## src/rtl/mc_pkg.sv

```systemverilog
// Shared types and encodings for the multicycle main control FSM.
package mc_pkg;

    // 4-bit state encoding; 13..15 are unused and recover to S_RESET.
    typedef enum logic [3:0] {
        S_RESET  = 4'd0,
        S_FETCH  = 4'd1,
        S_DECODE = 4'd2,
        S_MEMADR = 4'd3,
        S_MEMRD  = 4'd4,
        S_MEMWB  = 4'd5,
        S_MEMWR  = 4'd6,
        S_EXEC   = 4'd7,
        S_ALUWB  = 4'd8,
        S_ADDIEX = 4'd9,
        S_ADDIWB = 4'd10,
        S_BRANCH = 4'd11,
        S_JUMP   = 4'd12
    } state_e;

    // Opcodes from IR[31:26]
    localparam logic [5:0] OP_RTYPE = 6'b000000;
    localparam logic [5:0] OP_LW    = 6'b100011;
    localparam logic [5:0] OP_SW    = 6'b101011;
    localparam logic [5:0] OP_BEQ   = 6'b000100;
    localparam logic [5:0] OP_J     = 6'b000010;
    localparam logic [5:0] OP_ADDI  = 6'b001000;

    // ALU B-operand select
    localparam logic [1:0] SRCB_B     = 2'b00;
    localparam logic [1:0] SRCB_4     = 2'b01;
    localparam logic [1:0] SRCB_IMM   = 2'b10;
    localparam logic [1:0] SRCB_IMMSH = 2'b11;

    // ALU operation class
    localparam logic [1:0] ALU_ADD   = 2'b00;
    localparam logic [1:0] ALU_SUB   = 2'b01;
    localparam logic [1:0] ALU_FUNCT = 2'b10;

    // PC source select
    localparam logic [1:0] PCS_ALU    = 2'b00;
    localparam logic [1:0] PCS_ALUOUT = 2'b01;
    localparam logic [1:0] PCS_JUMP   = 2'b10;

    // Bundle of datapath strobes decoded from the current state
    typedef struct packed {
        logic       iord;
        logic       mem_read;
        logic       mem_write;
        logic       ir_write;
        logic       reg_dst;
        logic       mem_to_reg;
        logic       reg_write;
        logic       alu_src_a;
        logic [1:0] alu_src_b;
        logic [1:0] alu_op;
        logic [1:0] pc_source;
        logic       pc_write;
        logic       pc_write_cond;
    } ctrl_t;

    // States that hold for the memory latency
    function automatic logic is_mem_state(input state_e s);
        return (s == S_FETCH) || (s == S_MEMRD) || (s == S_MEMWR);
    endfunction

endpackage

```

## src/rtl/mc_mem_wait.sv

```systemverilog
// Memory wait counter: cleared on entry to a memory state, counts up and
// flags the last cycle of a MEM_LAT-cycle access.
module mc_mem_wait
    import mc_pkg::*;
#(
    parameter int MEM_LAT = 1
) (
    input  logic clk,
    input  logic rst_n,
    input  logic start,
    output logic done
);

    localparam int CW = $clog2(MEM_LAT + 1);

    logic [CW-1:0] cnt_q, cnt_d;

    assign done = (cnt_q == CW'(MEM_LAT - 1));

    // Clear on entry; otherwise count, holding once the last cycle is reached
    always_comb begin
        cnt_d = cnt_q;
        if (start)
            cnt_d = '0;
        else if (!done)
            cnt_d = cnt_q + CW'(1);
    end

    // Counter register
    always_ff @(posedge clk or negedge rst_n) begin
        if (!rst_n)
            cnt_q <= '0;
        else
            cnt_q <= cnt_d;
    end

endmodule

```

## src/rtl/mc_main_ctrl.sv

```systemverilog
// Main control FSM of the multicycle datapath: sequences fetch/decode/
// execute/writeback and drives every datapath strobe as a Moore output.
module mc_main_ctrl
    import mc_pkg::*;
#(
    parameter int MEM_LAT = 1
) (
    input  logic       clk,
    input  logic       rst_n,
    input  logic [5:0] opcode,
    output logic       IorD,
    output logic       MemRead,
    output logic       MemWrite,
    output logic       IRWrite,
    output logic       RegDst,
    output logic       MemtoReg,
    output logic       RegWrite,
    output logic       ALUSrcA,
    output logic [1:0] ALUSrcB,
    output logic [1:0] ALUOp,
    output logic [1:0] PCSource,
    output logic       PCWrite,
    output logic       PCWriteCond,
    output logic       illegal_op,
    output logic [3:0] state_o
);

    state_e state_q, state_d;
    // lw/sw share MEMADR; remember which one DECODE saw, since opcode is
    // only trusted in DECODE.
    logic   is_sw_q, is_sw_d;
    logic   mem_start, mem_done;
    ctrl_t  ctrl;

    // Restart the wait counter whenever a memory state is freshly entered
    assign mem_start = is_mem_state(state_d) && (state_d != state_q);

    mc_mem_wait #(.MEM_LAT(MEM_LAT)) u_wait (
        .clk   (clk),
        .rst_n (rst_n),
        .start (mem_start),
        .done  (mem_done)
    );

    // State and lw/sw flag registers
    always_ff @(posedge clk or negedge rst_n) begin
        if (!rst_n) begin
            state_q <= S_RESET;
            is_sw_q <= 1'b0;
        end else begin
            state_q <= state_d;
            is_sw_q <= is_sw_d;
        end
    end

    // Next-state logic; illegal_op is the only opcode-dependent output
    always_comb begin
        state_d    = state_q;
        is_sw_d    = is_sw_q;
        illegal_op = 1'b0;
        case (state_q)
            S_RESET:  state_d = S_FETCH;
            S_FETCH:  if (mem_done) state_d = S_DECODE;
            S_DECODE: begin
                case (opcode)
                    OP_RTYPE: state_d = S_EXEC;
                    OP_LW:    begin state_d = S_MEMADR; is_sw_d = 1'b0; end
                    OP_SW:    begin state_d = S_MEMADR; is_sw_d = 1'b1; end
                    OP_BEQ:   state_d = S_BRANCH;
                    OP_J:     state_d = S_JUMP;
                    OP_ADDI:  state_d = S_ADDIEX;
                    default: begin
                        state_d    = S_FETCH;
                        illegal_op = 1'b1;
                    end
                endcase
            end
            S_MEMADR: state_d = is_sw_q ? S_MEMWR : S_MEMRD;
            S_MEMRD:  if (mem_done) state_d = S_MEMWB;
            S_MEMWR:  if (mem_done) state_d = S_FETCH;
            S_EXEC:   state_d = S_ALUWB;
            S_ADDIEX: state_d = S_ADDIWB;
            S_MEMWB, S_ALUWB, S_ADDIWB, S_BRANCH, S_JUMP:
                      state_d = S_FETCH;
            default:  state_d = S_RESET;
        endcase
    end

    // Moore output decode; FETCH commits IR and PC only on its last cycle
    always_comb begin
        ctrl = '0;
        case (state_q)
            S_FETCH: begin
                ctrl.mem_read  = 1'b1;
                ctrl.alu_src_b = SRCB_4;
                ctrl.ir_write  = mem_done;
                ctrl.pc_write  = mem_done;
            end
            S_DECODE: ctrl.alu_src_b = SRCB_IMMSH;
            S_MEMADR: begin
                ctrl.alu_src_a = 1'b1;
                ctrl.alu_src_b = SRCB_IMM;
            end
            S_MEMRD: begin
                ctrl.iord     = 1'b1;
                ctrl.mem_read = 1'b1;
            end
            S_MEMWB: begin
                ctrl.mem_to_reg = 1'b1;
                ctrl.reg_write  = 1'b1;
            end
            S_MEMWR: begin
                ctrl.iord      = 1'b1;
                ctrl.mem_write = 1'b1;
            end
            S_EXEC: begin
                ctrl.alu_src_a = 1'b1;
                ctrl.alu_op    = ALU_FUNCT;
            end
            S_ALUWB: begin
                ctrl.reg_dst   = 1'b1;
                ctrl.reg_write = 1'b1;
            end
            S_ADDIEX: begin
                ctrl.alu_src_a = 1'b1;
                ctrl.alu_src_b = SRCB_IMM;
            end
            S_ADDIWB: ctrl.reg_write = 1'b1;
            S_BRANCH: begin
                ctrl.alu_src_a     = 1'b1;
                ctrl.alu_op        = ALU_SUB;
                ctrl.pc_source     = PCS_ALUOUT;
                ctrl.pc_write_cond = 1'b1;
            end
            S_JUMP: begin
                ctrl.pc_source = PCS_JUMP;
                ctrl.pc_write  = 1'b1;
            end
            default: ctrl = '0;
        endcase
    end

    assign IorD        = ctrl.iord;
    assign MemRead     = ctrl.mem_read;
    assign MemWrite    = ctrl.mem_write;
    assign IRWrite     = ctrl.ir_write;
    assign RegDst      = ctrl.reg_dst;
    assign MemtoReg    = ctrl.mem_to_reg;
    assign RegWrite    = ctrl.reg_write;
    assign ALUSrcA     = ctrl.alu_src_a;
    assign ALUSrcB     = ctrl.alu_src_b;
    assign ALUOp       = ctrl.alu_op;
    assign PCSource    = ctrl.pc_source;
    assign PCWrite     = ctrl.pc_write;
    assign PCWriteCond = ctrl.pc_write_cond;
    assign state_o     = state_q;

endmodule

```

## config.mk

```make
export PLATFORM = asap7
export DESIGN_NAME = mc_main_ctrl
export DESIGN_NICKNAME = d
export VERILOG_FILES = /design/src/rtl/mc_pkg.sv /design/src/rtl/mc_mem_wait.sv /design/src/rtl/mc_main_ctrl.sv
export SDC_FILE = /design/constraint.sdc
export NUM_CORES = 1
export LEC_CHECK = 0
export BUFFER_PORTS_ARGS = -buffer_cell BUFx2_ASAP7_75t_R
export CORE_MARGIN = 2.5
export CORE_UTILIZATION = 40
export CORNER = WC
export CTS_CLUSTER_SIZE = 8
export DETAILED_ROUTE_END_ITERATION = 7
export PLACE_DENSITY = 0.69
export SLEW_MARGIN = 20
export SYNTH_ARGS = -nofsm -noshare
export SYNTH_HDL_FRONTEND = slang
export SYNTH_SLANG_ARGS = --single-unit
```

## constraint.sdc

```tcl
# times in ps, capacitances in fF
create_clock -name clk -period 830 [get_ports clk]
set_clock_uncertainty 10 [all_clocks]
set_input_delay 166 -clock clk [delete_from_list [all_inputs] [get_ports clk]]
set_output_delay 166 -clock clk [all_outputs]
set_load 2 [all_outputs]
```

==> results of run 1 <==
[registers in the layout, summed over array words and instances, names as in the netlist]
signal	flops
is_sw_q	1
state_o	4
[through the flow]
stage | hold slack, ps | instances | worst slack (ps)
after floorplan | 107.4 | 77 | 300.9
after global placement | 111.6 | 126 | 233.3
after detailed placement | 114.0 | 126 | 229.9
after CTS | 97.44 | 130 | 229.4
after global routing | 95.40 | 130 | 221.9
final | 96.82 | 130 | 229.2
[power groups by stage]
| stage | combinational (mW) | clock [mW] | sequential, mW |
|---|---|---|---|
| 2_1_floorplan | 0.0411 | 0 | 0.0100 |
| 3_3_place_gp | 0.0417 | 0 | 0.0150 |
| 3_5_place_dp | 0.0421 | 0 | 0.0150 |
| 4_1_cts | 0.0422 | 0.00595 | 0.0149 |
| 5_1_grt | 0.0438 | 0.00628 | 0.0154 |
| 6_report | 0.0412 | 0.00594 | 0.0149 |
[routing by layer]
layer / part of all wire, % / vias to the layer above / routed length [µm] / track usage, %
M7: 0 / - / 0 / 0
M1: - / 292 / - / -
M2: 34 / 348 / 75 / 5.821
M3: 46 / 47 / 101 / 5.571
M4: 14 / 13 / 32 / 1.996
M5: 5.4 / 0 / 12 / 1.560
M6: 0 / 0 / 0 / 0
[layout make-up]
type | instances | area [µm²]
fillers | 128 | 8.690
multi-input cells | 48 | 4.768
repair buffers | 28 | 2.041
flip-flops and latches | 5 | 1.895
well taps | 32 | 0.9331
inverters | 8 | 0.5249
clock buffers | 4 | 0.2916
tie cells | 5 | 0.2187
[cells in the final DEF (no fill, tap or decap)]
master                   instances
BUFx2_ASAP7_75t_R               32
AND3x1_ASAP7_75t_R               7
AO21x1_ASAP7_75t_R               7
AND2x2_ASAP7_75t_R               6
DFFASRHQNx1_ASAP7_75t_R          5
TIEHIx1_ASAP7_75t_R              5
INVx1_ASAP7_75t_R                4
OA21x2_ASAP7_75t_R               4
AO32x1_ASAP7_75t_R               4
OR3x1_ASAP7_75t_R                3
INVx3_ASAP7_75t_R                2
OR4x1_ASAP7_75t_R                2
NOR2x1_ASAP7_75t_R               2
NAND2x1_ASAP7_75t_R              2
OAI21x1_ASAP7_75t_R              2
OR2x2_ASAP7_75t_R                2
INVx6_ASAP7_75t_R                1
INVx4_ASAP7_75t_R                1
AND4x1_ASAP7_75t_R               1
NAND3x1_ASAP7_75t_R              1
OR5x1_ASAP7_75t_R                1
AND3x2_ASAP7_75t_R               1
XNOR2x2_ASAP7_75t_R              1
OA211x2_ASAP7_75t_R              1
NOR3x1_ASAP7_75t_R               1
[cells by family (layout without fill, tap and decap cells)]
family | Yosys count | after routing | synth area share (%)
simple gates | 29 | 29 | 33.27
other cells | 1 | 5 | 0.5254
xor+xnor | 1 | 1 | 1.926
buf+inv | 19 | 40 | 19.44
compound gates | 18 | 18 | 22.07
flops | 5 | 5 | 22.77
[Yosys cell counts (2+ instances only)]
library cell             instances
BUFx6f_ASAP7_75t_R               3
INVx3_ASAP7_75t_R                2
NOR2x1_ASAP7_75t_R               2
NAND2x1_ASAP7_75t_R              2
AO21x1_ASAP7_75t_R               7
OR4x1_ASAP7_75t_R                2
AO32x1_ASAP7_75t_R               4
AND3x1_ASAP7_75t_R               7
BUFx3_ASAP7_75t_R                2
OR3x1_ASAP7_75t_R                3
AND2x2_ASAP7_75t_R               6
BUFx2_ASAP7_75t_R                5
DFFASRHQNx1_ASAP7_75t_R          5
OAI21x1_ASAP7_75t_R              2
INVx1_ASAP7_75t_R                4
OA21x2_ASAP7_75t_R               4
OR2x2_ASAP7_75t_R                2
[worst max-delay path, cell delays in order]
cell and delay (ps):
BUFx2_ASAP7_75t_R 34, OR3x1_ASAP7_75t_R 50, OR4x1_ASAP7_75t_R 58, OA211x2_ASAP7_75t_R 55
OA21x2_ASAP7_75t_R 28, BUFx2_ASAP7_75t_R 34
[worst paths after layout]
kind / from / end / depth (start not counted)
worst max-delay path: opcode[4] / illegal_op / 6
min in group clk: is_sw_q / is_sw_q / 3
worst min-delay path: rst_n / state_o[2] / 1
worst min register to register: is_sw_q / is_sw_q / 3
max in group asynchronous: rst_n / state_o[1] / 1
worst max register to register: state_o[1] / is_sw_q / 4
==> flow_summary.json, run 1 <==
{
  "postRouteAntennaNets": 0,
  "reg2reg_setup_slack_ps": 481,
  "critPathRequiredTime_ps": 654,
  "drv_slew": 0,
  "worst-setup-path-type": "in2out",
  "io_pins": 29,
  "ys_seq_area_share_pct": 22.77,
  "fp.dieArea_um2": 91.43,
  "root_buffer_cell": "BUFx2_ASAP7_75t_R",
  "die_height_um": 9.562,
  "timing.max_cap.violations": 0,
  "comb_power_share_pct": 66.4,
  "final_util_pct": 55.12,
  "timing.critical_path.arrival_ps": 425,
  "cts.hold.buffers_added": 0,
  "critical_path.max_fanout": 5,
  "setup_total_negative_slack_ps": 0,
  "grt_usage_pct": 3.042,
  "ctsHtreeMaxLevel": 1,
  "tritoncts_clock_tree": "built",
  "placedInstanceArea_um2": 10.38,
  "setup_viol_count_final": 0,
  "power.leakage_nw": 126.7,
  "number_of_buffers_inserted_during_clock_tree_synthesis": 3,
  "cts.path.max_buffers": 2,
  "buffer_ports.inserted": 28,
  "hold_violations": 0,
  "switchingPower_mw": 0.02782,
  "timing_worst_slew_pin_value_ps": 153.3,
  "period_minus_slack_ps": 600.8,
  "drt-wirelength-per-cell_um": 1.700,
  "floorplan.initialDensity_pct": 43.00,
  "postSynth.asyncResetShare_pct": 100.0,
  "globalplace.congestion": 0.5127,
  "yosys.area.top_type_share_pct": 22.77,
  "holdCritPathClass": "in2async",
  "power.share.sequential_pct": 24.0,
  "final_layout_size_suffix_gt1_share_pct": 52.04,
  "post_synth_main_area_contributors": "DFFASRHQNx1_ASAP7_75t_R 23%, AND3x1_ASAP7_75t_R 7.4%, AO21x1_ASAP7_75t_R 7.4%",
  "synth_ff_type": "DFFASRHQNx1_ASAP7_75t_R",
  "setup.worst_path.end_class": "primary output",
  "yosys.cell_types.count": 28,
  "synth.avg_cell_area_um2": 0.1140,
  "powerDensity_mw_per_mm2": 5808,
  "largest_net_degree_at_the_start_of_global_routing": 13,
  "switching_share_pct": 44.87,
  "ys_seq_elements": 5,
  "syn_area_um2": 8.325,
  "peakVddDrop_mv": 1.880,
  "route.vias.total": 700,
  "cts_setup_buffers": 0,
  "clock_sink_count": 5,
  "drt-initial-drc-count": 4,
  "n_antenna_cell": 0,
  "hpwl_um": 191.1,
  "synthesis.yosys.warnings": 1,
  "stdcell_area_um2": 10.67,
  "yosysTopAreaCell": "DFFASRHQNx1_ASAP7_75t_R",
  "power.share.clock_pct": 9.6,
  "vias_in_the_first_global_route": 689,
  "core_um2": 19.36,
  "grt.overflow.total": 0,
  "postSynthCellCount": 73,
  "detailedRoute.firstPassIterationCount": 2,
  "detail_route.drc_violations": 0,
  "grt_setup_unrepaired": "false",
  "rows": 16,
  "total_power_mw": 0.06199,
  "start_kind": "input port",
  "internal_power_mw": 0.03404,
  "slew-limit-headroom_pct": 52.09,
  "area.growth.synth_to_final_pct": 28.20,
  "status": "complete, no violations",
  "path_clk_slew_ps": 19,
  "nets": 107,
  "vias_per_cell": 5.385,
  "worst_skew_pair.late_latency_ps": 52,
  "final_min_period_over_clock_period_pct": 72.39,
  "wirelength_um": 221,
  "die_w_um": 9.562,
  "grt_pass1_wl_um": 355,
  "maxClockFrequency_mhz": 1664,
  "cts-resized-gates": 0
}
Power figures use the tool's default switching activity.
==> run 2: changes to the inputs <==
==> constraint.sdc (replaced) <==
# times in ps, capacitances in fF
create_clock -name clk -period 560 [get_ports clk]
set_clock_uncertainty 10 [all_clocks]
set_input_delay 112 -clock clk [delete_from_list [all_inputs] [get_ports clk]]
set_output_delay 112 -clock clk [all_outputs]
set_load 2 [all_outputs]
==> run 2 against run 1 <==
Against the previous run: sequential share of layout area decreased by 0.47 points; cell count rose by 3.1%; power rose by 52%; flip-flop and latch count unchanged; sequential power grew 23%; routed wire length down 1.4%; utilization grew 1.5 points; combinational power is 63% higher; non-clock buffer count rose by 4; hold slack lost 53 ps; critical path type is now reg2out; highest routed layer unchanged.
==> flow_summary.json, run 2 (synthesized netlist as in run 1, its figures left out) <==
{
  "status": "complete, no violations",
  "core_um2": 19.36,
  "setup.worst_path.end_class": "primary output",
  "final_layout_size_suffix_gt1_share_pct": 53.92,
  "setup_total_negative_slack_ps": 0,
  "holdCritPathClass": "in2async",
  "largest_net_degree_at_the_start_of_global_routing": 10,
  "switchingPower_mw": 0.04172,
  "timing.critical_path.arrival_ps": 397,
  "grt.overflow.total": 0,
  "route.vias.total": 747,
  "cts-resized-gates": 0,
  "comb_power_share_pct": 71.3,
  "n_fill_cell": 119,
  "drv_slew": 0,
  "drt-wirelength-per-cell_um": 1.627,
  "vias_per_cell": 5.575,
  "hpwl_um": 194,
  "globalplace.congestion": 0.5227,
  "switching_share_pct": 44.38,
  "detailedRoute.firstPassIterationCount": 2,
  "flip_flop_count_of_the_largest_register_after_layout": 4,
  "peakVddDrop_mv": 3.020,
  "cts.hold.buffers_added": 0,
  "nets": 111,
  "most_used_cells_in_the_layout_excluding_fill_and_tap_cells": "36 x BUFx2_ASAP7_75t_R, 7 x AND3x1_ASAP7_75t_R, 7 x AO21x1_ASAP7_75t_R",
  "maxClockFrequency_mhz": 1927,
  "setup_viol_count_final": 0,
  "fp.dieArea_um2": 91.43,
  "period_minus_slack_ps": 519.0,
  "power.leakage_nw": 131.2,
  "power.share.sequential_pct": 19.5,
  "grt_setup_unrepaired": "false",
  "ctsHtreeMaxLevel": 1,
  "gr-max-usage-layer": "M3",
  "mostFrequentLayoutCell": "BUFx2_ASAP7_75t_R",
  "groute.layer.m4.usage_pct": 2.359,
  "buffer_ports.inserted": 28,
  "critical_path.max_fanout": 9,
  "io_pins": 29,
  "slew-limit-headroom_pct": 67.94,
  "number_of_buffers_inserted_during_clock_tree_synthesis": 3,
  "grt_pass1_wl_um": 339,
  "power.share.clock_pct": 9.3,
  "grt_usage_pct": 2.872,
  "n_antenna_cell": 0,
  "grt_util_m2_pct": 5.243,
  "floorplan.initialDensity_pct": 43.00,
  "critPathRequiredTime_ps": 438,
  "tritoncts_clock_tree": "built",
  "cts_setup_buffers": 0,
  "globalRoutem3Util_pct": 5.605,
  "cts.path.max_buffers": 2,
  "die_height_um": 9.562,
  "worst-setup-path-type": "reg2out",
  "hold_violations": 0,
  "clock_sink_count": 5,
  "postRouteAntennaNets": 0,
  "die_w_um": 9.562,
  "final_min_period_over_clock_period_pct": 92.68,
  "drt-initial-drc-count": 8,
  "internal_power_mw": 0.05216,
  "post_placement_setup_slack_ps": 68.39,
  "wirelength_um": 218,
  "detail_route.drc_violations": 0,
  "timing_worst_slew_pin_value_ps": 102.6,
  "vias_in_the_first_global_route": 712,
  "powerDensity_mw_per_mm2": 8574,
  "rows": 16,
  "area.growth.synth_to_final_pct": 31.70,
  "timing.max_cap.violations": 0,
  "root_buffer_cell": "BUFx2_ASAP7_75t_R",
  "path_clk_slew_ps": 18,
  "final_setup_margin_ps": 40.97,
  "start_kind": "register",
  "worst_skew_pair.late_latency_ps": 51
}
-- run 2: per-stage QoR --
stage	total power, mW	std cells	utilization (%)	cell area, µm²	hold slack, ps
floorplan	0.07563	77	-	8.500	73.75
global placement	0.08646	130	55.12	10.67	99.06
detailed placement	0.08670	130	55.12	10.67	99.33
CTS	0.09550	134	56.63	10.96	43.50
global route	0.09885	134	56.63	10.96	42.35
finish	0.09400	134	56.63	10.96	44.02
-- run 2: cell type report --
cell class              count  area (µm²)  share of cell area, %
tie cells                   5      0.2187                  1.995
flip-flops and latches      5       1.895                  17.29
repair buffers             32       2.333                  21.28
inverters                   8      0.5249                  4.787
multi-input cells          48       4.768                  43.48
clock buffers               4      0.2916                  2.660
well taps                  32      0.9331                  8.511
-- run 2: layer usage --
layer,part of all wire [%],routed length [µm],vias up
M7,0,0,-
M6,0,0,0
M5,3.7,8,0
M4,15,33,11
M3,46,101,52
M2,34,74,384
M1,-,-,300
-- run 2: final timing paths --
kind                            startpoint          to  slack [ps]  cells past startpoint
worst max-delay path            state_o[2]     PCWrite          41                      6
worst min-delay path                 rst_n  state_o[2]          44                      1
worst max register to register  state_o[2]  state_o[3]         215                      5
worst min register to register  state_o[3]  state_o[0]         108                      1
max in group asynchronous            rst_n     is_sw_q         482                      1
min in group clk                 opcode[3]     is_sw_q          97                      2
-- run 2: power groups by stage --
stage               logic [mW]  clock network (mW)  registers (mW)
global placement        0.0679                   0          0.0185
floorplan               0.0608                   0          0.0148
detailed placement      0.0683                   0          0.0184
finish                  0.0670             0.00873          0.0183
global route            0.0711             0.00914          0.0186
CTS                     0.0684             0.00884          0.0183
-- run 2: critical path, cell delays in order (launching register included) --
cell	delay (ps)
DFFASRHQNx1_ASAP7_75t_R	128
BUFx2_ASAP7_75t_R	60
INVx6_ASAP7_75t_R	17
AND3x1_ASAP7_75t_R	45
AND2x2_ASAP7_75t_R	37
OR2x2_ASAP7_75t_R	26
BUFx2_ASAP7_75t_R	30
==> run 3: changes to the inputs <==
--- a/config.mk
+++ b/config.mk
@@ -5,13 +5,14 @@
 export SDC_FILE = /design/constraint.sdc
 export NUM_CORES = 1
 export LEC_CHECK = 0
+export ABC_AREA = 1
 export BUFFER_PORTS_ARGS = -buffer_cell BUFx2_ASAP7_75t_R
 export CORE_MARGIN = 2.5
 export CORE_UTILIZATION = 40
 export CORNER = WC
-export CTS_CLUSTER_SIZE = 8
+export CTS_CLUSTER_SIZE = 12
 export DETAILED_ROUTE_END_ITERATION = 7
-export PLACE_DENSITY = 0.69
+export PLACE_DENSITY = 0.67
 export SLEW_MARGIN = 20
 export SYNTH_ARGS = -nofsm -noshare
 export SYNTH_HDL_FRONTEND = slang
==> run 3 against run 2 <==
Against the previous run: critical path depth is 1 lower; cell count is 16% higher; register-to-register slack worse by 5 ps; flip-flop and latch count stayed put; area after synthesis is 25% higher; largest power group unchanged; highest routed layer unchanged; setup slack better by 1.6 ps; clock power hardly changed; design area is 23% higher; count of clock-buffer cells in the layout stayed put; global-route usage is 0.15 points lower.
==> flow_summary.json, run 3 <==
{
  "status": "complete, no violations",
  "grt_setup_unrepaired": "false",
  "startpoint_of_the_most_critical_setup_path": "state_o[2]",
  "timing_worst_slew_pin_value_ps": 146.7,
  "root_buffer_cell": "BUFx2_ASAP7_75t_R",
  "slew-limit-headroom_pct": 54.17,
  "fp.dieArea_um2": 102.0,
  "reg2reg_setup_slack_ps": 210,
  "ys_seq_elements": 5,
  "final_min_period_over_clock_period_pct": 92.40,
  "vias_in_the_first_global_route": 827,
  "synthMostInstantiatedCell": "NOR2x1_ASAP7_75t_R",
  "timing.max_cap.violations": 0,
  "synth_ff_type": "DFFASRHQNx1_ASAP7_75t_R",
  "maxClockFrequency_mhz": 1933,
  "powerDensity_mw_per_mm2": 7086,
  "cts.path.max_buffers": 2,
  "number_of_buffers_inserted_during_clock_tree_synthesis": 3,
  "syn_area_um2": 10.41,
  "cts_setup_buffers": 0,
  "r2r-start": "state_o[1]",
  "drv_slew": 0,
  "postRouteAntennaNets": 0,
  "holdCritPathClass": "in2async",
  "grt.overflow.total": 0,
  "multi_input_comb_area_um2": 6.955,
  "timing.critical_path.arrival_ps": 395,
  "ys_seq_area_share_pct": 18.21,
  "peakVddDrop_mv": 3.360,
  "cts.hold.buffers_added": 0,
  "synthesis.yosys.warnings": 1,
  "netlist_top_cells_count": "12 x NOR2x1_ASAP7_75t_R, 11 x INVx1_ASAP7_75t_R, 6 x AO21x1_ASAP7_75t_R, 6 x NOR2x2_ASAP7_75t_R",
  "detail_route.drc_violations": 0,
  "groute.layer.m4.usage_pct": 1.083,
  "io_pins": 29,
  "clock_sink_count": 5,
  "flip_flop_count_of_the_largest_register_after_layout": 4,
  "hold_violations": 0,
  "critPathRequiredTime_ps": 438,
  "start_kind": "register",
  "synth.avg_cell_area_um2": 0.1197,
  "path_clk_slew_ps": 18,
  "yosysTopAreaCell": "DFFASRHQNx1_ASAP7_75t_R",
  "setup.worst_path.end_class": "primary output",
  "mostFrequentLayoutCell": "BUFx2_ASAP7_75t_R",
  "worst_r2r_endpoint": "state_o[2]",
  "route.vias.total": 761,
  "n_antenna_cell": 0,
  "wirelength_um": 213,
  "drt-initial-drc-count": 7,
  "hpwl_um": 205.2,
  "area.growth.synth_to_final_pct": 29.27,
  "critical_path.max_fanout": 6,
  "grt_usage_pct": 2.727,
  "placedInstanceArea_um2": 13.17,
  "n_fill_cell": 162,
  "grt_pass1_wl_um": 357,
  "gr-max-usage-layer": "M3",
  "setup_total_negative_slack_ps": 0,
  "core_um2": 24.41,
  "layout.area.seq_um2": 1.895,
  "total_power_mw": 0.09536,
  "period_minus_slack_ps": 517.4,
  "postSynth.asyncResetShare_pct": 100.0,
  "reg2regPathDepth": 5,
  "timing.hold.ws_ps": 42.95,
  "ctsHtreeMaxLevel": 1,
  "final_layout_size_suffix_gt1_share_pct": 50.42,
  "stdcell_area_um2": 13.46,
  "grt_util_m2_pct": 4.201,
  "yosys.area.top_type_share_pct": 18.21,
  "globalplace.congestion": 0.4738,
  "most_used_cells_in_the_layout_excluding_fill_and_tap_cells": "33 x BUFx2_ASAP7_75t_R, 12 x NOR2x1_ASAP7_75t_R, 11 x INVx1_ASAP7_75t_R",
  "yosys.cell_types.count": 26,
  "nets": 128,
  "final_util_pct": 55.14,
  "vias_per_cell": 4.910,
  "postSynthCellCount": 87,
  "floorplan.initialDensity_pct": 42.65,
  "buffer_ports.inserted": 28,
  "die_w_um": 10.10,
  "power.leakage_nw": 159.7,
  "post_synth_main_area_contributors": "DFFASRHQNx1_ASAP7_75t_R 18%, NOR2x1_ASAP7_75t_R 10%, NOR2x2_ASAP7_75t_R 8.4%",
  "worst-setup-path-type": "reg2out",
  "rows": 18,
  "globalRoutem3Util_pct": 5.824,
  "detailedRoute.firstPassIterationCount": 2,
  "drt-wirelength-per-cell_um": 1.374,
  "worst_skew_pair.late_latency_ps": 51,
  "die_height_um": 10.10,
  "destination_of_the_critical_timing_path": "illegal_op",
  "largest_net_degree_at_the_start_of_global_routing": 9,
  "tritoncts_clock_tree": "built",
  "cts-resized-gates": 0,
  "setup_viol_count_final": 0
}
-- run 3: kinds of logic (layout without fill, tap and decap cells) --
kind of cell / count (synthesis) / count (layout) / synth area share (%)
AOI/OAI and AO/OA: 15 / 15 / 16.25
other: 1 / 5 / 0.4202
buffers and inverters: 22 / 50 / 14.57
and+or+nand+nor: 44 / 44 / 50.56
DFF: 5 / 5 / 18.21
-- run 3: critical path, stage by stage (launching register included) --
cell,delay (ps)
DFFASRHQNx1_ASAP7_75t_R,133
NAND2x2_ASAP7_75t_R,59
NOR3x2_ASAP7_75t_R,49
NAND3x2_ASAP7_75t_R,47
NOR2x2_ASAP7_75t_R,19
BUFx2_ASAP7_75t_R,34
-- run 3: area by class of cell --
type                    count  area share, %
clock buffers               4          2.167
inverters                  17          6.934
multi-input cells          59          51.68
flip-flops and latches      5          14.08
well taps                  36          7.801
tie cells                   5          1.625
repair buffers             29          15.71
-- run 3: stage by stage --
stage	std cells	worst slack, ps
floorplan	91	148.7
global placement	151	100.4
detailed placement	151	97.10
CTS	155	39.14
global route	155	28.13
finish	155	42.56
-- run 3: how the worst min path moves through the flow --
stage | startpoint | to | slack [ps] | cells after the start
after floorplan | rst_n | is_sw_q | 74 | 0
after global routing | rst_n | state_o[1] | 43 | 1
after detailed placement | rst_n | is_sw_q | 99 | 1
after CTS | rst_n | is_sw_q | 43 | 1
final | rst_n | is_sw_q | 43 | 1
after global placement | rst_n | is_sw_q | 99 | 1
-- run 3: layer usage --
metal / share of wire (%) / wire length [µm]
M2: 31 / 65
M3: 50 / 106
M4: 7.5 / 16
M5: 12 / 25
M6: 0 / 0
M7: 0 / 0
-- run 3: power by group --
group / switching, mW / internal [mW]
clock: 0.00316 / 0.00555
combinational: 0.0379 / 0.0286
sequential: 0.00766 / 0.0124
total: 0.0487 / 0.0465
